$ cat config.mk
export PLATFORM = asap7
export DESIGN_NAME = alu_mul_seq
export DESIGN_NICKNAME = d
export VERILOG_FILES = /design/src/rtl/alu_pkg.sv /design/src/rtl/alu_mul_seq.sv
export SDC_FILE = /design/constraint.sdc
export NUM_CORES = 1
export LEC_CHECK = 0
export BUFFER_PORTS_ARGS = -buffer_cell BUFx2_ASAP7_75t_R
export CORE_ASPECT_RATIO = 0.75
export CORE_UTILIZATION = 40
export CORNER = BC
export DETAILED_ROUTE_END_ITERATION = 10
export MAX_ROUTING_LAYER = M5
export PLACE_DENSITY = 0.65
export SETUP_SLACK_MARGIN = 20.0
export SYNTH_ARGS = -nofsm -noshare
export SYNTH_HDL_FRONTEND = slang
export SYNTH_SLANG_ARGS = --single-unit
$ cat constraint.sdc
# times in ps, capacitances in fF
create_clock -name clk -period 180 [get_ports clk]
set_input_delay 27 -clock clk [delete_from_list [all_inputs] [get_ports clk]]
set_output_delay 27 -clock clk [all_outputs]
set_load 5 [all_outputs]
$ cat src/rtl/alu_pkg.sv
// Purpose: shared ALU opcodes and the multiply-sequencer state encoding.
// Latency: n/a (types and constants only).
// Backpressure: n/a.
package alu_pkg;

    localparam logic [3:0] ALU_OP_ADD = 4'b0100;
    localparam logic [3:0] ALU_OP_SUB = 4'b0010;
    localparam logic [3:0] ALU_OP_CMP = 4'b1010;
    localparam logic [3:0] ALU_OP_MOV = 4'b1101;

    typedef enum logic [1:0] {
        MS_IDLE = 2'd0,
        MS_RUN  = 2'd1,
        MS_DONE = 2'd2
    } ms_state_t;

endpackage

$ cat src/rtl/alu_mul_seq.sv
// Purpose: iterative shift-add multiplier that borrows the shared EX-stage ALU (ADD) while busy.
// Latency: WIDTH RUN cycles after the accept cycle, rsp_valid the cycle after (fewer with early termination).
// Backpressure: one request in flight; req_ready low from accept until the product is taken on rsp_ready.
//
// Ports:
//   clk, rst                 single clock, synchronous active-high reset
//   req_valid/req_ready      request handshake carrying req_a (multiplicand), req_b (multiplier)
//   rsp_valid/rsp_ready      response handshake carrying rsp_result = (a*b) mod 2^WIDTH
//   busy                     high in RUN and DONE; EX muxes the ALU inputs to this block while set
//   alu_op1/alu_op2          ALU operands (accumulator, gated multiplicand)
//   alu_opcode/alu_set_cond  constant ADD, flags never written
//   alu_result               combinational ALU sum for the current operands
// Build option: define ALU_MUL_SEQ_EARLY_TERM_EN to leave RUN as soon as the remaining multiplier bits are 0.
module alu_mul_seq
    import alu_pkg::*;
#(
    parameter int WIDTH = 64,
    parameter int CNT_W = $clog2(WIDTH)
) (
    input  logic             clk,
    input  logic             rst,
    input  logic             req_valid,
    output logic             req_ready,
    input  logic [WIDTH-1:0] req_a,
    input  logic [WIDTH-1:0] req_b,
    output logic             rsp_valid,
    input  logic             rsp_ready,
    output logic [WIDTH-1:0] rsp_result,
    output logic             busy,
    output logic [WIDTH-1:0] alu_op1,
    output logic [WIDTH-1:0] alu_op2,
    output logic [3:0]       alu_opcode,
    output logic             alu_set_cond,
    input  logic [WIDTH-1:0] alu_result
);

    localparam logic [CNT_W-1:0] CNT_LAST = CNT_W'(WIDTH - 1);

    ms_state_t        state;
    logic [WIDTH-1:0] acc;
    logic [WIDTH-1:0] mcand;
    logic [WIDTH-1:0] mplr;
    logic [CNT_W-1:0] cnt;
    logic             last_iter;

`ifdef ALU_MUL_SEQ_EARLY_TERM_EN
    // Once the multiplier bits still to be consumed are all zero, further
    // iterations would only add 0, so the accumulator is already final.
    assign last_iter = (cnt == CNT_LAST) || (mplr[WIDTH-1:1] == '0);
`else
    assign last_iter = (cnt == CNT_LAST);
`endif

    // The ALU sums the accumulator with the multiplicand gated by the current
    // multiplier LSB; its carry-out is irrelevant since the product wraps.
    assign alu_op1      = acc;
    assign alu_op2      = mplr[0] ? mcand : '0;
    assign alu_opcode   = ALU_OP_ADD;
    assign alu_set_cond = 1'b0;
    assign rsp_result   = acc;

    always_ff @(posedge clk) begin
        if (rst) begin
            state     <= MS_IDLE;
            acc       <= '0;
            mcand     <= '0;
            mplr      <= '0;
            cnt       <= '0;
            req_ready <= 1'b1;
            rsp_valid <= 1'b0;
            busy      <= 1'b0;
        end else begin
            case (state)
                MS_IDLE: begin
                    if (req_valid) begin
                        acc       <= '0;
                        mcand     <= req_a;
                        mplr      <= req_b;
                        cnt       <= '0;
                        state     <= MS_RUN;
                        req_ready <= 1'b0;
                        busy      <= 1'b1;
                    end
                end
                MS_RUN: begin
                    acc   <= alu_result;
                    mcand <= mcand << 1;
                    mplr  <= mplr >> 1;
                    cnt   <= cnt + 1'b1;
                    if (last_iter) begin
                        state     <= MS_DONE;
                        rsp_valid <= 1'b1;
                    end
                end
                MS_DONE: begin
                    // acc is frozen here, so rsp_result holds until taken.
                    if (rsp_ready) begin
                        state     <= MS_IDLE;
                        rsp_valid <= 1'b0;
                        busy      <= 1'b0;
                        req_ready <= 1'b1;
                    end
                end
                default: begin
                    state     <= MS_IDLE;
                    req_ready <= 1'b1;
                    rsp_valid <= 1'b0;
                    busy      <= 1'b0;
                end
            endcase
        end
    end

endmodule

$ cat asap7_excerpts/config.mk
# From asap7/config.mk (excerpt)
# The design's config.mk overrides what is set with ?=.
export DONT_USE_CELLS          = *x1p*_ASAP7* *xp*_ASAP7*
export DONT_USE_CELLS          += SDF* ICG*
export MIN_ROUTING_LAYER       ?= M2
export MIN_CLK_ROUTING_LAYER   ?= M4
export MAX_ROUTING_LAYER       ?= M7
$ cat asap7_excerpts/tech.lef
# From asap7/lef/asap7_tech_1x_201209.lef (excerpt)
LAYER M2
  TYPE ROUTING ;
  DIRECTION HORIZONTAL ;
  WIDTH 0.018 ;
  PITCH 0.045 0.036 ;
END M2
LAYER M3
  TYPE ROUTING ;
  DIRECTION VERTICAL ;
  PITCH 0.036 ;
  WIDTH 0.018 ;
END M3
LAYER M4
  TYPE ROUTING ;
  DIRECTION HORIZONTAL ;
  PITCH 0.048 ;
  WIDTH 0.024 ;
END M4
LAYER M5
  TYPE ROUTING ;
  DIRECTION VERTICAL ;
  PITCH 0.048 ;
  WIDTH 0.024 ;
END M5
LAYER M6
  TYPE ROUTING ;
  DIRECTION HORIZONTAL ;
  PITCH 0.064 ;
  WIDTH 0.032 ;
END M6
LAYER M7
  TYPE ROUTING ;
  DIRECTION VERTICAL ;
  PITCH 0.064 ;
  WIDTH 0.032 ;
  TYPE ROUTING ;
  DIRECTION VERTICAL ;
END M7
# From asap7/lef/asap7sc7p5t_28_R_1x_220121a.lef (excerpt)
SITE asap7sc7p5t
  CLASS CORE ;
  SIZE 0.054 BY 0.270 ;
END asap7sc7p5t
$ cat asap7_excerpts/setRC.tcl
# From asap7/setRC.tcl (excerpt)
# Resistance in kohm and capacitance in fF, per um of wire. Final timing uses extracted values instead.
set_layer_rc -layer M2 -resistance 4.62311E-02 -capacitance 1.84542E-01
set_layer_rc -layer M3 -resistance 3.63251E-02 -capacitance 1.53955E-01
set_layer_rc -layer M4 -resistance 2.03083E-02 -capacitance 1.89434E-01
set_layer_rc -layer M5 -resistance 1.93005E-02 -capacitance 1.71593E-01
set_layer_rc -layer M6 -resistance 1.18619E-02 -capacitance 1.76146E-01
set_layer_rc -layer M7 -resistance 1.25311E-02 -capacitance 1.47030E-01
set_wire_rc -signal -resistance 3.23151E-02 -capacitance 1.73323E-01
set_wire_rc -clock -resistance 5.13971E-02 -capacitance 1.44549E-01
$ cat asap7_excerpts/cells.lib
/* Excerpt of the cell library that the flow read, with its values unchanged. Cells: for some kinds
   of gate, the type with the most total area after synthesis of run 1. It also covers part of the
   worst setup path after synthesis of run 1. Delay tables are given for some arcs of that path, cut
   to the rows and columns near its slews and loads. Of an arc's conditions, only those that set its
   delay on the path are kept. The other tables are samples, cut to their first index points. Units
   and nominal conditions, the same in each file, are given once. Everything else is left out. */
/* asap7/lib/NLDM/asap7sc7p5t_AO_RVT_FF_nldm_211120.lib.gz */
library (asap7sc7p5t_AO_RVT_FF_nldm_211120) {
  delay_model : table_lookup;
  capacitive_load_unit (1,ff);
  leakage_power_unit : "1pW";
  time_unit : "1ps";
  voltage_unit : "1V";
  nom_temperature : 0;
  nom_voltage : 0.77;
  operating_conditions (PVT_0P77V_0C) {
    process : 1;
    temperature : 0;
    voltage : 0.77;
  }
  lu_table_template (delay_template_7x7_x1) {
    variable_1 : input_net_transition;
    variable_2 : total_output_net_capacitance;
  }
  power_lut_template (power_template_7x7_x1) {
    variable_1 : input_transition_time;
    variable_2 : total_output_net_capacitance;
  }
  cell (AO22x1_ASAP7_75t_R) {
    area : 0.13122;
    pin (Y) {
      direction : output;
      function : "(A1 * A2) + (B1 * B2)";
      max_capacitance : 46.08;
      timing () {
        related_pin : "A2";
        timing_sense : positive_unate;
        timing_type : combinational;
        when : "(A1 * !B1 * !B2)";
        cell_rise (delay_template_7x7_x1) {
          index_1 ("5, 10, 20");
          index_2 ("0.72, 1.44");
          values ( \
            "16.037, 18.4646", \
            "17.4207, 19.8389", \
            "20.3107, 22.7247" \
          );
        }
      }
    }
    pin (A1) {
      direction : input;
      capacitance : 0.415121;
    }
    pin (A2) {
      direction : input;
      capacitance : 0.451093;
    }
    pin (B1) {
      direction : input;
      capacitance : 0.439486;
    }
    pin (B2) {
      direction : input;
      capacitance : 0.466129;
    }
  }
  cell (AOI221x1_ASAP7_75t_R) {
    area : 0.20412;
    leakage_power () {
      value : 61.2019;
    }
    pin (Y) {
      direction : output;
      function : "(!A1 * !B1 * !C) + (!A1 * !B2 * !C) + (!A2 * !B1 * !C) + (!A2 * !B2 * !C)";
      max_capacitance : 46.08;
      internal_power () {
        related_pin : "C";
        when : "(!A1 * !A2 * !B1 * !B2)";
        rise_power (power_template_7x7_x1) {
          index_1 ("5, 10");
          index_2 ("0.72, 1.44, 2.88");
          values ( \
            "0.271963, 0.275277, 0.278144", \
            "0.265318, 0.268745, 0.270345" \
          );
        }
      }
    }
    pin (A1) {
      direction : input;
      capacitance : 0.975663;
    }
    pin (A2) {
      direction : input;
      capacitance : 0.929709;
    }
    pin (B1) {
      direction : input;
      capacitance : 0.978058;
    }
    pin (B2) {
      direction : input;
      capacitance : 0.937198;
    }
    pin (C) {
      direction : input;
      capacitance : 0.953341;
    }
  }
}
/* asap7/lib/NLDM/asap7sc7p5t_INVBUF_RVT_FF_nldm_220122.lib.gz */
library (asap7sc7p5t_INVBUF_RVT_FF_nldm_211120) {
  lu_table_template (delay_template_7x7_x1) {
    variable_1 : input_net_transition;
    variable_2 : total_output_net_capacitance;
  }
  cell (BUFx2_ASAP7_75t_R) {
    area : 0.0729;
    leakage_power () {
      value : 86.9786;
    }
    pin (Y) {
      direction : output;
      function : "A";
      max_capacitance : 92.16;
    }
    pin (A) {
      direction : input;
      capacitance : 0.577042;
    }
  }
  cell (BUFx6f_ASAP7_75t_R) {
    area : 0.1458;
    pin (Y) {
      direction : output;
      function : "A";
      max_capacitance : 184.32;
      timing () {
        related_pin : "A";
        timing_sense : positive_unate;
        timing_type : combinational;
        cell_rise (delay_template_7x7_x1) {
          index_1 ("5, 10, 20, 40");
          index_2 ("5.76, 11.52");
          values ( \
            "12.8783, 15.8158", \
            "14.4453, 17.3573", \
            "17.0001, 19.9247", \
            "20.5212, 23.5191" \
          );
        }
      }
    }
    pin (A) {
      direction : input;
      capacitance : 1.33316;
    }
  }
}
/* asap7/lib/NLDM/asap7sc7p5t_OA_RVT_FF_nldm_211120.lib.gz */
library (asap7sc7p5t_OA_RVT_FF_nldm_211120) {
  cell (OA21x2_ASAP7_75t_R) {
    area : 0.10206;
    leakage_power () {
      value : 118.393;
    }
    pin (Y) {
      direction : output;
      function : "(A1 * B) + (A2 * B)";
      max_capacitance : 92.16;
    }
    pin (A1) {
      direction : input;
      capacitance : 0.618357;
    }
    pin (A2) {
      direction : input;
      capacitance : 0.64849;
    }
    pin (B) {
      direction : input;
      capacitance : 0.636321;
    }
  }
}
/* asap7/lib/NLDM/asap7sc7p5t_SIMPLE_RVT_FF_nldm_211120.lib.gz */
library (asap7sc7p5t_SIMPLE_RVT_FF_nldm_250407) {
  lu_table_template (delay_template_7x7) {
    variable_1 : input_net_transition;
    variable_2 : total_output_net_capacitance;
  }
  cell (AND2x2_ASAP7_75t_R) {
    area : 0.08748;
    pin (Y) {
      direction : output;
      function : "(A * B)";
      max_capacitance : 92.16;
      timing () {
        related_pin : "B";
        timing_sense : positive_unate;
        timing_type : combinational;
        cell_rise (delay_template_7x7) {
          index_1 ("5, 10");
          index_2 ("1.44, 2.88");
          values ( \
            "14.5526, 17.064", \
            "16.0074, 18.5079" \
          );
        }
      }
    }
    pin (A) {
      direction : input;
      capacitance : 0.565527;
    }
    pin (B) {
      direction : input;
      capacitance : 0.577011;
    }
  }
  cell (NAND2x1_ASAP7_75t_R) {
    area : 0.08748;
    cell_leakage_power : 73.0228;
    leakage_power () {
      value : 73.0228;
    }
    pin (Y) {
      direction : output;
      function : "(!A) + (!B)";
      max_capacitance : 46.08;
    }
    pin (A) {
      direction : input;
      capacitance : 1.07898;
    }
    pin (B) {
      direction : input;
      capacitance : 1.08055;
    }
  }
}
/* asap7/lib/NLDM/asap7sc7p5t_SEQ_RVT_FF_nldm_220123.lib */
library (asap7sc7p5t_SEQ_RVT_FF_nldm_220123) {
  lu_table_template (delay_template_7x7) {
    variable_1 : input_net_transition;
    variable_2 : total_output_net_capacitance;
  }
  power_lut_template (passive_power_template_7x1) {
    variable_1 : input_transition_time;
  }
  cell (DFFHQNx1_ASAP7_75t_R) {
    area : 0.2916;
    leakage_power () {
      value : 150.698;
    }
    pin (QN) {
      direction : output;
      function : "IQN";
      max_capacitance : 46.08;
      timing () {
        related_pin : "CLK";
        timing_sense : non_unate;
        timing_type : rising_edge;
        cell_rise (delay_template_7x7) {
          index_1 ("5, 10");
          index_2 ("0.72, 1.44");
          values ( \
            "33.7549, 37.0862", \
            "35.3278, 38.6193" \
          );
        }
      }
    }
    pin (CLK) {
      direction : input;
      capacitance : 0.52201;
      internal_power () {
        when : "(!D * !QN)";
        fall_power (passive_power_template_7x1) {
          index_1 ("5, 10, 20");
          values ( \
            "0.729938, 0.724046, 0.718802" \
          );
        }
      }
    }
    pin (D) {
      direction : input;
      capacitance : 0.62135;
    }
    ff (IQN,IQNN) {
      clocked_on : "CLK";
      next_state : "!D";
    }
  }
}
# Word-level counts from Yosys, hierarchy flattened
# Index checks and enable logic that the tools add are counted.
# op_classes
mux,21
reduce_logical,6
n_addsub,1
eq_ne,6
n_bitwise,2
# op_table
op,count
$pmux W64 S2,3
$mux W64,4
$pmux W6 S2,1
$pmux W1 S3,3
$reduce_and A3 Y1,3
$add A6 B1 Y6 const B,1
$eq A6 B6 Y1 const B,1
$mux W2,3
$mux W6,1
$ne A2 B2 Y1 const B,3
$pmux W2 S3,1
$mux W1,5
$eq A2 B1 Y1 const B,1
$eq A2 B2 Y1 const B,1
$logic_not A2 Y1,1
$not A1 Y1,2
$reduce_and A2 Y1,1
$reduce_bool A2 Y1,1
# word_totals
inputBits,196
register_bits,203
elab_cells,44
output_inout_bits,200

# Logic depth before layout (Yosys ltp)
# Gate-level depths: netlist of run 1.
# logic_depth
depth_word,3
ltp_mapped,7
ltp_nobuf,4

# Worst setup path before layout of run 1
# OpenSTA, ideal clock, no wires.
# synth_path
path_type,flip-flop to flip-flop
from,register state[0]
to,register mcand[0]
path_slack_ps,18.8
t_required_ps,165.0
setup_ps,15.0
period_less_slack_ps,161.2
stages_incl_launch_ff,7
path_buffers,3
t_arrival_ps,146.1
cell_sequence,DFFHQNx1 -> BUFx6f -> AO21x2 -> BUFx3 -> BUFx3 -> AO22x1 -> AND2x2
# synth_between
elab_chain_len,3
elab_cells_between_ends,6
cone_classes,eq/ne (2); mux (1); reduce/logical (3)
# synth_rtl
element,line,text
"start, declared",alu_mul_seq.sv:39,ms_state_t state;
"start signal, assigned",alu_mul_seq.sv:64,state <= MS_IDLE;
"start signal, assigned",alu_mul_seq.sv:80,state <= MS_RUN;
"start signal, assigned",alu_mul_seq.sv:91,state <= MS_DONE;
$eq A2 B1 Y1 or $logic_not A2 Y1 (tied branches),alu_mul_seq.sv:73,case (state)
$reduce_bool A2 Y1 (no source line) or $ne A2 B2 Y1 (tied branches),--,
$reduce_and A2 Y1 (no source line),--,
"end signal, assigned",alu_mul_seq.sv:77,mcand <= req_a;
"end signal, assigned",alu_mul_seq.sv:87,mcand <= mcand << 1;
"end, declared",alu_mul_seq.sv:41,logic [WIDTH-1:0] mcand;
# Several ways; a longest one is shown, not always the timed one.
# A chain may end at the register's enable or synchronous reset.

# Worst setup path in the final report of run 1
# layout_path
from,register mplr[0]
to,output port alu_op2[43]
# layout_between
elab_chain_len,1
# layout_rtl
element,line,text
"start, declared",alu_mul_seq.sv:42,logic [WIDTH-1:0] mplr;
"start signal, assigned",alu_mul_seq.sv:78,mplr <= req_b;
"start signal, assigned",alu_mul_seq.sv:88,mplr <= mplr >> 1;
$mux W64,alu_mul_seq.sv:57,assign alu_op2 = mplr[0] ? mcand : '0;
"end, declared",alu_mul_seq.sv:31,"output logic [WIDTH-1:0] alu_op2,"
# No other way between the ends.

# Cells and area after synthesis of run 1, for the excerpt's cell types
# synth_cell_usage
cell_type,count,area_um2
DFFHQNx1,203,59.195
AOI221x1,126,25.719
OA21x2,130,13.268
BUFx2,156,11.372
NAND2x1,129,11.285
AND2x2,67,5.861
BUFx6f,12,1.750
AO22x1,2,0.262
types not in the excerpt (19),252,20.937
total,1077,149.649

# Worst setup path after synthesis of run 1, arc by arc
# OpenSTA, ideal clock, no wires.
# synth_path_start
path_type,flip-flop to flip-flop
launch_clk_at_ps,0.0
# synth_path_arcs
cell_type,arc,edge_in_out,input_slew_ps,load_fF,cell_delay_ps,out_arrival_ps
DFFHQNx1,CLK->QN,rise->rise,0.0,1.33,35.1,35.1
BUFx6f,A->Y,rise->rise,16.7,7.23,16.9,51.9
AO21x2,A1->Y,rise->rise,10.8,3.58,19.6,71.6
BUFx3,A->Y,rise->rise,14.7,6.12,19.3,90.9
BUFx3,A->Y,rise->rise,15.5,8.26,21.4,112.3
AO22x1,A2->Y,rise->rise,19.6,0.58,19.7,132.0
AND2x2,B->Y,rise->rise,8.4,0.62,14.1,146.1
# synth_capture
t_arrival_ps,146.1
t_required_ps,165.0
path_slack_ps,18.8

==> flow_summary.toml, run 1 <==
[cts]
clockBufferDepth = 3
cts_max_level = 1
cts-root-buf = "BUFx8"
clkSlewWorstSetupHoldPaths_ps = 16
cts_made_buffers = 12
cts_tree = "built"
cts_num_sinks = 203
clock_latency_ps = 62

[timing]
rsz0062_at_grt = "true"
fin_crit_sh_pct = 117.6
hold_violations = 0
tns_ps = -2127
tightest_slew_ps = 86.21
setup_violations = 151
slew_headroom_pct = 73.06
fin_crit_ps = 211.7
worst_slack_ps = -31.68
fmax_ghz = 4.724
fin_skew_ps = 6.351
final_max_slew_viol_count = 0

[placement]
gp_congestion = 0.6426
portBuffers = 390
hpwlAfterDp_mm = 2.646

[power_and_ir_drop]
p_comb_share_pct = 31.2
irDropWorstVdd_mv = 10.78
p_seq_share_pct = 41.7
p_int_mw = 3.316
switchingPower_mw = 1.357
p_leak_nw = 151.1
power_density_nw_per_um2 = 20030
clkPwrFrac_pct = 27.1
power_mw = 4.673
switching_share_pct = 29.05

[critical_path]
timing.rr.end = "alu_op1[0]"
worstPathArrival_ps = 185
worst_ep_required_time_ps = 153
r2r_setup_slack_ps = -11
timing.rr.start = "state[0]"
reg2reg_depth = 8
endpoint_kind = "output port"
worstSetupPathType = "flip-flop to output port"
start_kind = "flip-flop"
critPathMaxFanout = 33

[global_route]
grt_pass1_wl_mm = 6.665
grt_max_degree = 66
grt_pass1_vias = 12770
grt_overflow_total = 0
track_usage_pct = 14.68

[yosys]
ys_ff_latch = 203
avgSynthCellArea_um2 = 0.1389
netlist_area_um2 = 149.6
syn_inst = 1077
synth.distinct_cells = 27
synthFlopType = "DFFHQNx1"
yosys.area.top_type = "DFFHQNx1"
synth_area_leaders = "DFFHQNx1 40%, AOI221x1 17%, OA21x2 8.9%"
yosysSeqAreaShare_pct = 39.56
synth_top_area_share_pct = 39.56
synthArstFlopShare_pct = 0
yosys_warnings = 1

[hold_path]
min_path_type = "primary input to flip-flop"
whs_endpoint = "req_ready"
min_from = "req_valid"
min_delay_path_depth = 4

[final_layout]
final_cell_mix = "646 x BUFx2, 201 x DFFHQNx1, 131 x OA21x2"
fill_cells = 1598
syn2layout_area_growth_pct = 55.93
diodes = 0
fin_nets = 2000
drive_gt1_share_pct = 63.07
mostFrequentLayoutCell = "BUFx2"

[route]
drt_pass1_iterations = 4
route.detailed.drc = 0
dr_wl_m3_mm = 2.106
via_per_inst = 7.050
num_vias = 13610
wl_per_cell_um = 2.389
m2_length_mm = 1.810
routed_wl_mm = 4.614
drt-initial-drc-count = 241
final_antenna_net_count = 0
wl_m4_um = 457

[die]
core_um2 = 367.3
initial_utilization_pct = 40.74
row_count = 61
io_pins = 396
die_h_um = 18.75
dieArea_um2 = 456.3
die_x_um = 24.33

[run_status]
status = "finished with violations"
violations = "negative setup slack"

[flow_run]
maxCapViolations = 0
-- logic make-up after synthesis --
family | after synthesis | share of synthesized area, %
AO/OA/AOI/OAI | 338 | 32.45
buffers and inverters | 256 | 11.63
flip-flops | 203 | 39.56
AND/OR/NAND/NOR | 278 | 16.30
other | 2 | 0.05846
-- timing repair --
action,CTS,global route
endpoints found under the hold margin,194,6
gates resized for setup,221,209
endpoints found under the setup margin,281,374
gates cloned,50,19
setup buffers,32,23
hold buffers,315,6
pin swaps,5,24
-- Yosys cell counts, types with 2 or more instances --
master      n
AND2x2     67
AND3x1      5
AO21x1      4
AO22x1      2
AO32x1     65
AOI21x1     3
AOI221x1  126
BUFx2     156
BUFx3       9
BUFx6f     12
DFFHQNx1  203
INVx1      78
NAND2x1   129
NOR2x1     67
OA211x2     2
OA21x2    130
OAI21x1     2
OR3x1       8
-- flip-flops by register name, summed over array words and instances (netlist names) --
register / flops
cnt: 6
mcand: 64
rsp_valid: 1
alu_op1: 64
req_ready: 1
busy: 1
mplr: 64
state: 2
-- stage by stage --
stage / std cells / cell area, um^2 / hold slack [ps] / utilization, % / worst slack (ps)
finish: 1931 / 233.4 / 2.889 / 63.53 / -31.68
global route: 1931 / 233.4 / 1.150 / 63.53 / -37.23
CTS: 1884 / 221.1 / -6.957 / 60.20 / -28.21
detailed placement: 1468 / 174.1 / 41.35 / 47.39 / 9.329
global placement: 1468 / 174.1 / 41.82 / 47.39 / 9.987
floorplan: 1080 / 149.8 / 35.18 / - / 21.51
-- power by group through the flow --
stage / Sequential [mW] / Clock (mW) / Combinational, mW
4_1_cts: 1.95 / 1.27 / 1.32
3_5_place_dp: 2.00 / 0 / 0.927
5_1_grt: 1.95 / 1.32 / 1.50
2_1_floorplan: 1.98 / 0 / 0.720
3_3_place_gp: 2.00 / 0 / 0.923
6_report: 1.95 / 1.27 / 1.46
-- metal layers --
metal	vias up	part of all wire (%)	global-route usage, %
M1	5172	-	-
M2	7261	39	27.38
M3	962	46	21.43
M4	218	9.9	2.879
M5	0	5.2	3.433
M6	0	0	-
M7	-	0	-
-- worst max path at each step --
stage | cells past startpoint | startpoint | slack, ps | to
after global placement | 4 | state[0] | 10 | alu_op1[20]
after CTS | 3 | mplr[0] | -28 | alu_op2[59]
after floorplan | 6 | state[0] | 22 | mcand[0]
after detailed placement | 4 | state[1] | 9 | cnt[4]
after global routing | 3 | mplr[0] | -37 | alu_op2[59]
final | 3 | mplr[0] | -32 | alu_op2[43]
-- critical path, cell delays in order, from the launching register on --
cell      delay [ps]
DFFHQNx2          51
BUFx12f           22
NOR2x1            16
BUFx3             20
-- cell type report --
class | instances | area (um^2) | area share, %
inverter | 79 | 3.776 | 1.618
timing repair buffer | 886 | 88.50 | 37.93
clock buffer | 19 | 4.374 | 1.874
sequential | 203 | 59.22 | 25.38
tap | 122 | 3.558 | 1.525
multi-input combinational | 617 | 73.70 | 31.58
tie | 5 | 0.2187 | 0.09372
Power figures use the tool's default switching activity.
==> run 2: changes to the inputs <==
--- a/config.mk
+++ b/config.mk
@@ -5,10 +5,12 @@
 export SDC_FILE = /design/constraint.sdc
 export NUM_CORES = 1
 export LEC_CHECK = 0
+export ABC_AREA = 1
 export BUFFER_PORTS_ARGS = -buffer_cell BUFx2_ASAP7_75t_R
 export CORE_ASPECT_RATIO = 0.75
 export CORE_UTILIZATION = 40
 export CORNER = BC
+export CTS_BUF_LIST = BUFx2_ASAP7_75t_R
 export DETAILED_ROUTE_END_ITERATION = 10
 export MAX_ROUTING_LAYER = M5
 export PLACE_DENSITY = 0.65
==> flow_summary.toml, run 2 <==
[run_status]
status = "finished with violations"
violations = "negative setup slack"

[global_route]
track_usage_pct = 14.52
grt_pass1_wl_mm = 7.325
grt_max_degree = 67
grt_overflow_total = 0
grt_pass1_vias = 14720

[route]
routed_wl_mm = 5.344
dr_wl_m3_mm = 2.638
route.detailed.drc = 0
drt_pass1_iterations = 4
wl_per_cell_um = 2.126
num_vias = 16500
via_per_inst = 6.562
final_antenna_net_count = 0
drt-initial-drc-count = 167
wl_m4_um = 456
m2_length_mm = 1.891

[die]
die_x_um = 25.37
dieArea_um2 = 495.3
io_pins = 396
row_count = 64
core_um2 = 403.1
die_h_um = 19.53
initial_utilization_pct = 40.64

[critical_path]
worstSetupPathType = "flip-flop to output port"
worst_ep_required_time_ps = 153
critPathMaxFanout = 10
endpoint_kind = "output port"
worstPathArrival_ps = 191
start_kind = "flip-flop"

[cts]
clock_latency_ps = 69
cts-root-buf = "BUFx2"
cts_max_level = 2
clockBufferDepth = 3
clkSlewWorstSetupHoldPaths_ps = 20
cts_num_sinks = 203
cts_made_buffers = 37
cts_tree = "built"

[placement]
portBuffers = 390
place_inst = 1795
gp_congestion = 0.6037
place_area_um2 = 189.1
place_ws_ps = 1.931
hpwlAfterDp_mm = 2.953

[yosys]
yosysSeqAreaShare_pct = 36.14
avgSynthCellArea_um2 = 0.1162
synth.most_common_cell = "AOI21x1"
yosys.area.top_type = "DFFHQNx1"
synthFlopType = "DFFHQNx1"
ys_ff_latch = 203
synth_area_leaders = "DFFHQNx1 36%, AOI21x1 18%, OA21x2 12%"
synthTopCellsByCount = "259 x AOI21x1, 205 x INVx1, 203 x DFFHQNx1"
netlist_area_um2 = 163.8
yosys_warnings = 1
synth.distinct_cells = 18
synth_top_area_share_pct = 36.14
synthArstFlopShare_pct = 0
syn_inst = 1410

[flow_run]
maxCapViolations = 0

[power_and_ir_drop]
power_density_nw_per_um2 = 18410
p_leak_nw = 171.4
irDropWorstVdd_mv = 4.851

[timing]
tightest_slew_ps = 110.6
slew_headroom_pct = 65.44
hold_violations = 0
tns_ps = -2213
worst_slack_ps = -38.49
fin_skew_ps = 6.436
fin_crit_sh_pct = 121.4
rsz0062_at_grt = "true"
fin_crit_ps = 218.5
final_max_slew_viol_count = 0
fmax_ghz = 4.577
setup_violations = 64
hold_slack_ps = 6.361

[final_layout]
fin_nets = 2558
fin_area_um2 = 262.8
drive_gt1_share_pct = 62.74
fin_cells = 2514
diodes = 0
final_cell_mix = "841 x BUFx2, 259 x AOI21x1, 200 x DFFHQNx1"
mostFrequentLayoutCell = "BUFx2"
syn2layout_area_growth_pct = 60.45
fill_cells = 1736

[hold_path]
min_path_type = "primary input to flip-flop"
[run 2: critical path: stages, from the launching register on]
cell and delay (ps):
DFFHQNx2 46, BUFx6f 21, BUFx6f 20, NOR2x1 9, BUFx2 21
[run 2: metal layers]
metal	vias to the layer above	part of all wire, %	track usage, %
M1	6414	-	-
M2	8626	35	25.30
M3	1085	49	21.62
M4	372	8.5	2.900
M5	0	6.7	4.815
M6	0	0	-
M7	-	0	-
[run 2: timing repair]
item                       CTS  global route
setup buffers               24            21
gates cloned                22            10
gates resized for setup    369           273
pin swaps                   45            17
setup endpoints to repair  363           395
hold endpoints to repair   199           192
hold buffers               383           196
[run 2: cell type report]
| class | count | area (um^2) | share of cell area [%] |
|---|---|---|---|
| Timing Repair Buffer | 1098 | 103.0 | 39.19 |
| Multi-Input combinational cell | 811 | 82.13 | 31.25 |
| Sequential cell | 203 | 59.24 | 22.54 |
| Inverter | 206 | 10.02 | 3.811 |
| Clock buffer | 55 | 4.010 | 1.525 |
| Tap cell | 128 | 3.732 | 1.420 |
| Clock inverter | 8 | 0.4957 | 0.1886 |
| Tie cell | 5 | 0.2187 | 0.08321 |
[run 2: final timing paths]
check | from | to | slack, ps | depth (start not counted)
hold reg to reg | mplr[59] | mplr[58] | 42 | 3
setup reg to reg | state[0] | mplr[40] | 4 | 8
hold / removal | req_b[10] | mplr[10] | 6 | 6
setup / recovery | mplr[0] | alu_op2[37] | -38 | 4
[run 2: cells by family (layout without fill, tap and decap cells)]
| family | after synthesis | in the layout | share of synthesized area, % |
|---|---|---|---|
| flops | 203 | 203 | 36.14 |
| compound gates | 590 | 590 | 38.04 |
| simple gates | 221 | 221 | 11.85 |
| other cells | 2 | 5 | 0.05340 |
| buf+inv | 394 | 1367 | 13.92 |
[run 2: where the power goes]
group / leakage (nW) / internal, mW / switching, mW
combinational: 136 / 0.960 / 0.844
clock: 2.69 / 0.412 / 0.661
sequential: 32.9 / 1.86 / 0.0982
total: 171 / 3.23 / 1.60
[run 2: metrics by stage]
stage	power [mW]	util, %
6_report	4.838	65.20
4_1_cts	4.623	59.01
3_3_place_gp	3.200	46.90
2_1_floorplan	2.968	-
5_1_grt	4.975	65.20
3_5_place_dp	3.207	46.90
==> run 3: changes to the inputs <==
--- a/config.mk
+++ b/config.mk
@@ -5,7 +5,7 @@
 export SDC_FILE = /design/constraint.sdc
 export NUM_CORES = 1
 export LEC_CHECK = 0
-export ABC_AREA = 1
+export ABC_AREA = 0
 export BUFFER_PORTS_ARGS = -buffer_cell BUFx2_ASAP7_75t_R
 export CORE_ASPECT_RATIO = 0.75
 export CORE_UTILIZATION = 40
==> flow_summary.toml, run 3 (same netlist as run 1, synthesis figures left out) <==
[final_layout]
drive_gt1_share_pct = 67.87
syn2layout_area_growth_pct = 63.53
fin_nets = 2199
fin_cells = 2139
fin_area_um2 = 244.7
utilization_pct = 66.63
fill_cells = 1550
mostFrequentLayoutCell = "BUFx2"
final_cell_mix = "820 x BUFx2, 201 x DFFHQNx1, 131 x OA21x2"
diodes = 0

[route]
routed_wl_mm = 5.127
route.detailed.drc = 0
num_vias = 14770
drt_pass1_iterations = 4
wl_per_cell_um = 2.397
via_per_inst = 6.905
drt-initial-drc-count = 394
final_antenna_net_count = 0

[critical_path]
start_kind = "flip-flop"
worstSetupPathType = "flip-flop to output port"
cp_slowest_cell = "DFFHQNx2"
timing.rr.start = "state[0]"
cpPeakStageDelay_ps = 52
endpoint_kind = "output port"
r2r_setup_slack_ps = 0.2
worstPathArrival_ps = 193
critPathMaxFanout = 33
reg2reg_depth = 7
worst_ep_required_time_ps = 153
crit_chain = "BUFx12f, NOR2x1, BUFx3"
timing.rr.end = "mcand[25]"

[die]
die_x_um = 24.33
io_pins = 396
die_h_um = 18.75
core_um2 = 367.3
initial_utilization_pct = 40.74
dieArea_um2 = 456.3
row_count = 61

[power_and_ir_drop]
power_density_nw_per_um2 = 18180
irDropWorstVdd_mv = 5.939
switchingPower_mw = 1.403
p_seq_share_pct = 43.7
p_comb_share_pct = 34.2
switching_share_pct = 31.52
p_int_mw = 3.047
p_leak_nw = 156.8
power_mw = 4.450
clkPwrFrac_pct = 22.1

[global_route]
grt_pass1_wl_mm = 6.731
grt_max_degree = 66
grt_pass1_vias = 13100
grt_overflow_total = 0
track_usage_pct = 14.89

[cts]
clockBufferDepth = 3
cts_tree = "built"
clock_latency_ps = 67
cts_made_buffers = 36
clkSlewWorstSetupHoldPaths_ps = 18
cts_num_sinks = 203
cts_max_level = 2
cts-root-buf = "BUFx2"

[placement]
place_area_um2 = 174.1
place_inst = 1468
hpwlAfterDp_mm = 2.646
portBuffers = 390
gp_congestion = 0.6426

[timing]
hold_slack_ps = 5.543
fin_crit_sh_pct = 122.5
fin_crit_ps = 220.5
fin_skew_ps = 5.627
hold_violations = 0
slew_headroom_pct = 74.90
setup_violations = 64
final_max_slew_viol_count = 0
fmax_ghz = 4.535
tightest_slew_ps = 80.31
worst_slack_ps = -40.49
rsz0062_at_grt = "true"

[flow_run]
maxCapViolations = 0

[hold_path]
min_delay_path_depth = 5
whs_endpoint = "mplr[1]"
min_path_type = "primary input to flip-flop"
min_from = "req_b[1]"

[run_status]
violations = "negative setup slack"
status = "finished with violations"
## run 3: how the worst max path moves through the flow
stage	startpoint	end	slack, ps	cells after the start
4_1_cts	mplr[0]	alu_op2[59]	-36	3
2_1_floorplan	state[0]	mcand[0]	22	6
3_3_place_gp	state[0]	alu_op1[20]	10	4
5_1_grt	mplr[0]	alu_op2[44]	-47	3
3_5_place_dp	state[1]	cnt[4]	9	4
6_report	mplr[0]	alu_op2[44]	-40	3
## run 3: stage by stage
stage | setup WS [ps] | setup TNS (ps)
5_1_grt | -47.08 | -2739
4_1_cts | -36.27 | -2064
2_1_floorplan | 21.51 | 0
6_report | -40.49 | -2048
3_3_place_gp | 9.987 | 0
3_5_place_dp | 9.329 | 0
## run 3: cell type report
cell class | count | area, um^2 | area share [%]
clock buffer | 49 | 3.572 | 1.460
clock inverter | 3 | 0.1750 | 0.07149
inverter | 79 | 4.082 | 1.668
multi-input combinational | 618 | 73.80 | 30.16
sequential | 203 | 59.22 | 24.20
tap | 122 | 3.558 | 1.454
tie | 5 | 0.2187 | 0.08937
timing repair buffer | 1060 | 100.1 | 40.90
## run 3: power by group through the flow
stage / Sequential [mW] / Clock (mW) / Combinational (mW)
3_5_place_dp: 2.00 / 0 / 0.927
3_3_place_gp: 2.00 / 0 / 0.923
2_1_floorplan: 1.98 / 0 / 0.720
4_1_cts: 1.94 / 0.989 / 1.31
6_report: 1.95 / 0.982 / 1.52
5_1_grt: 1.95 / 1.05 / 1.57
## run 3: critical path: cells and delay by family, from the launching register on
family	cells	cell delay, ps
AND/OR/NAND/NOR	1	18
buffers and inverters	2	41
flip-flops	1	52
## run 3: layer usage
| metal | wire, um | up-vias | global-route usage (%) |
|---|---|---|---|
| M6 | 0 | 0 | - |
| M4 | 558 | 259 | 3.969 |
| M3 | 2434 | 1154 | 21.46 |
| M2 | 1891 | 7776 | 27.00 |
| M1 | - | 5581 | - |
| M5 | 244 | 0 | 3.678 |
| M7 | 0 | - | - |
## run 3: what timing repair did
action                     4_1_cts  5_1_grt
setup buffers                   25       12
setup endpoints to repair      390      394
hold endpoints to repair       200      166
resized for setup              306      243
pin swaps                        7       12
hold buffers                   320      194
cloned                          52       16
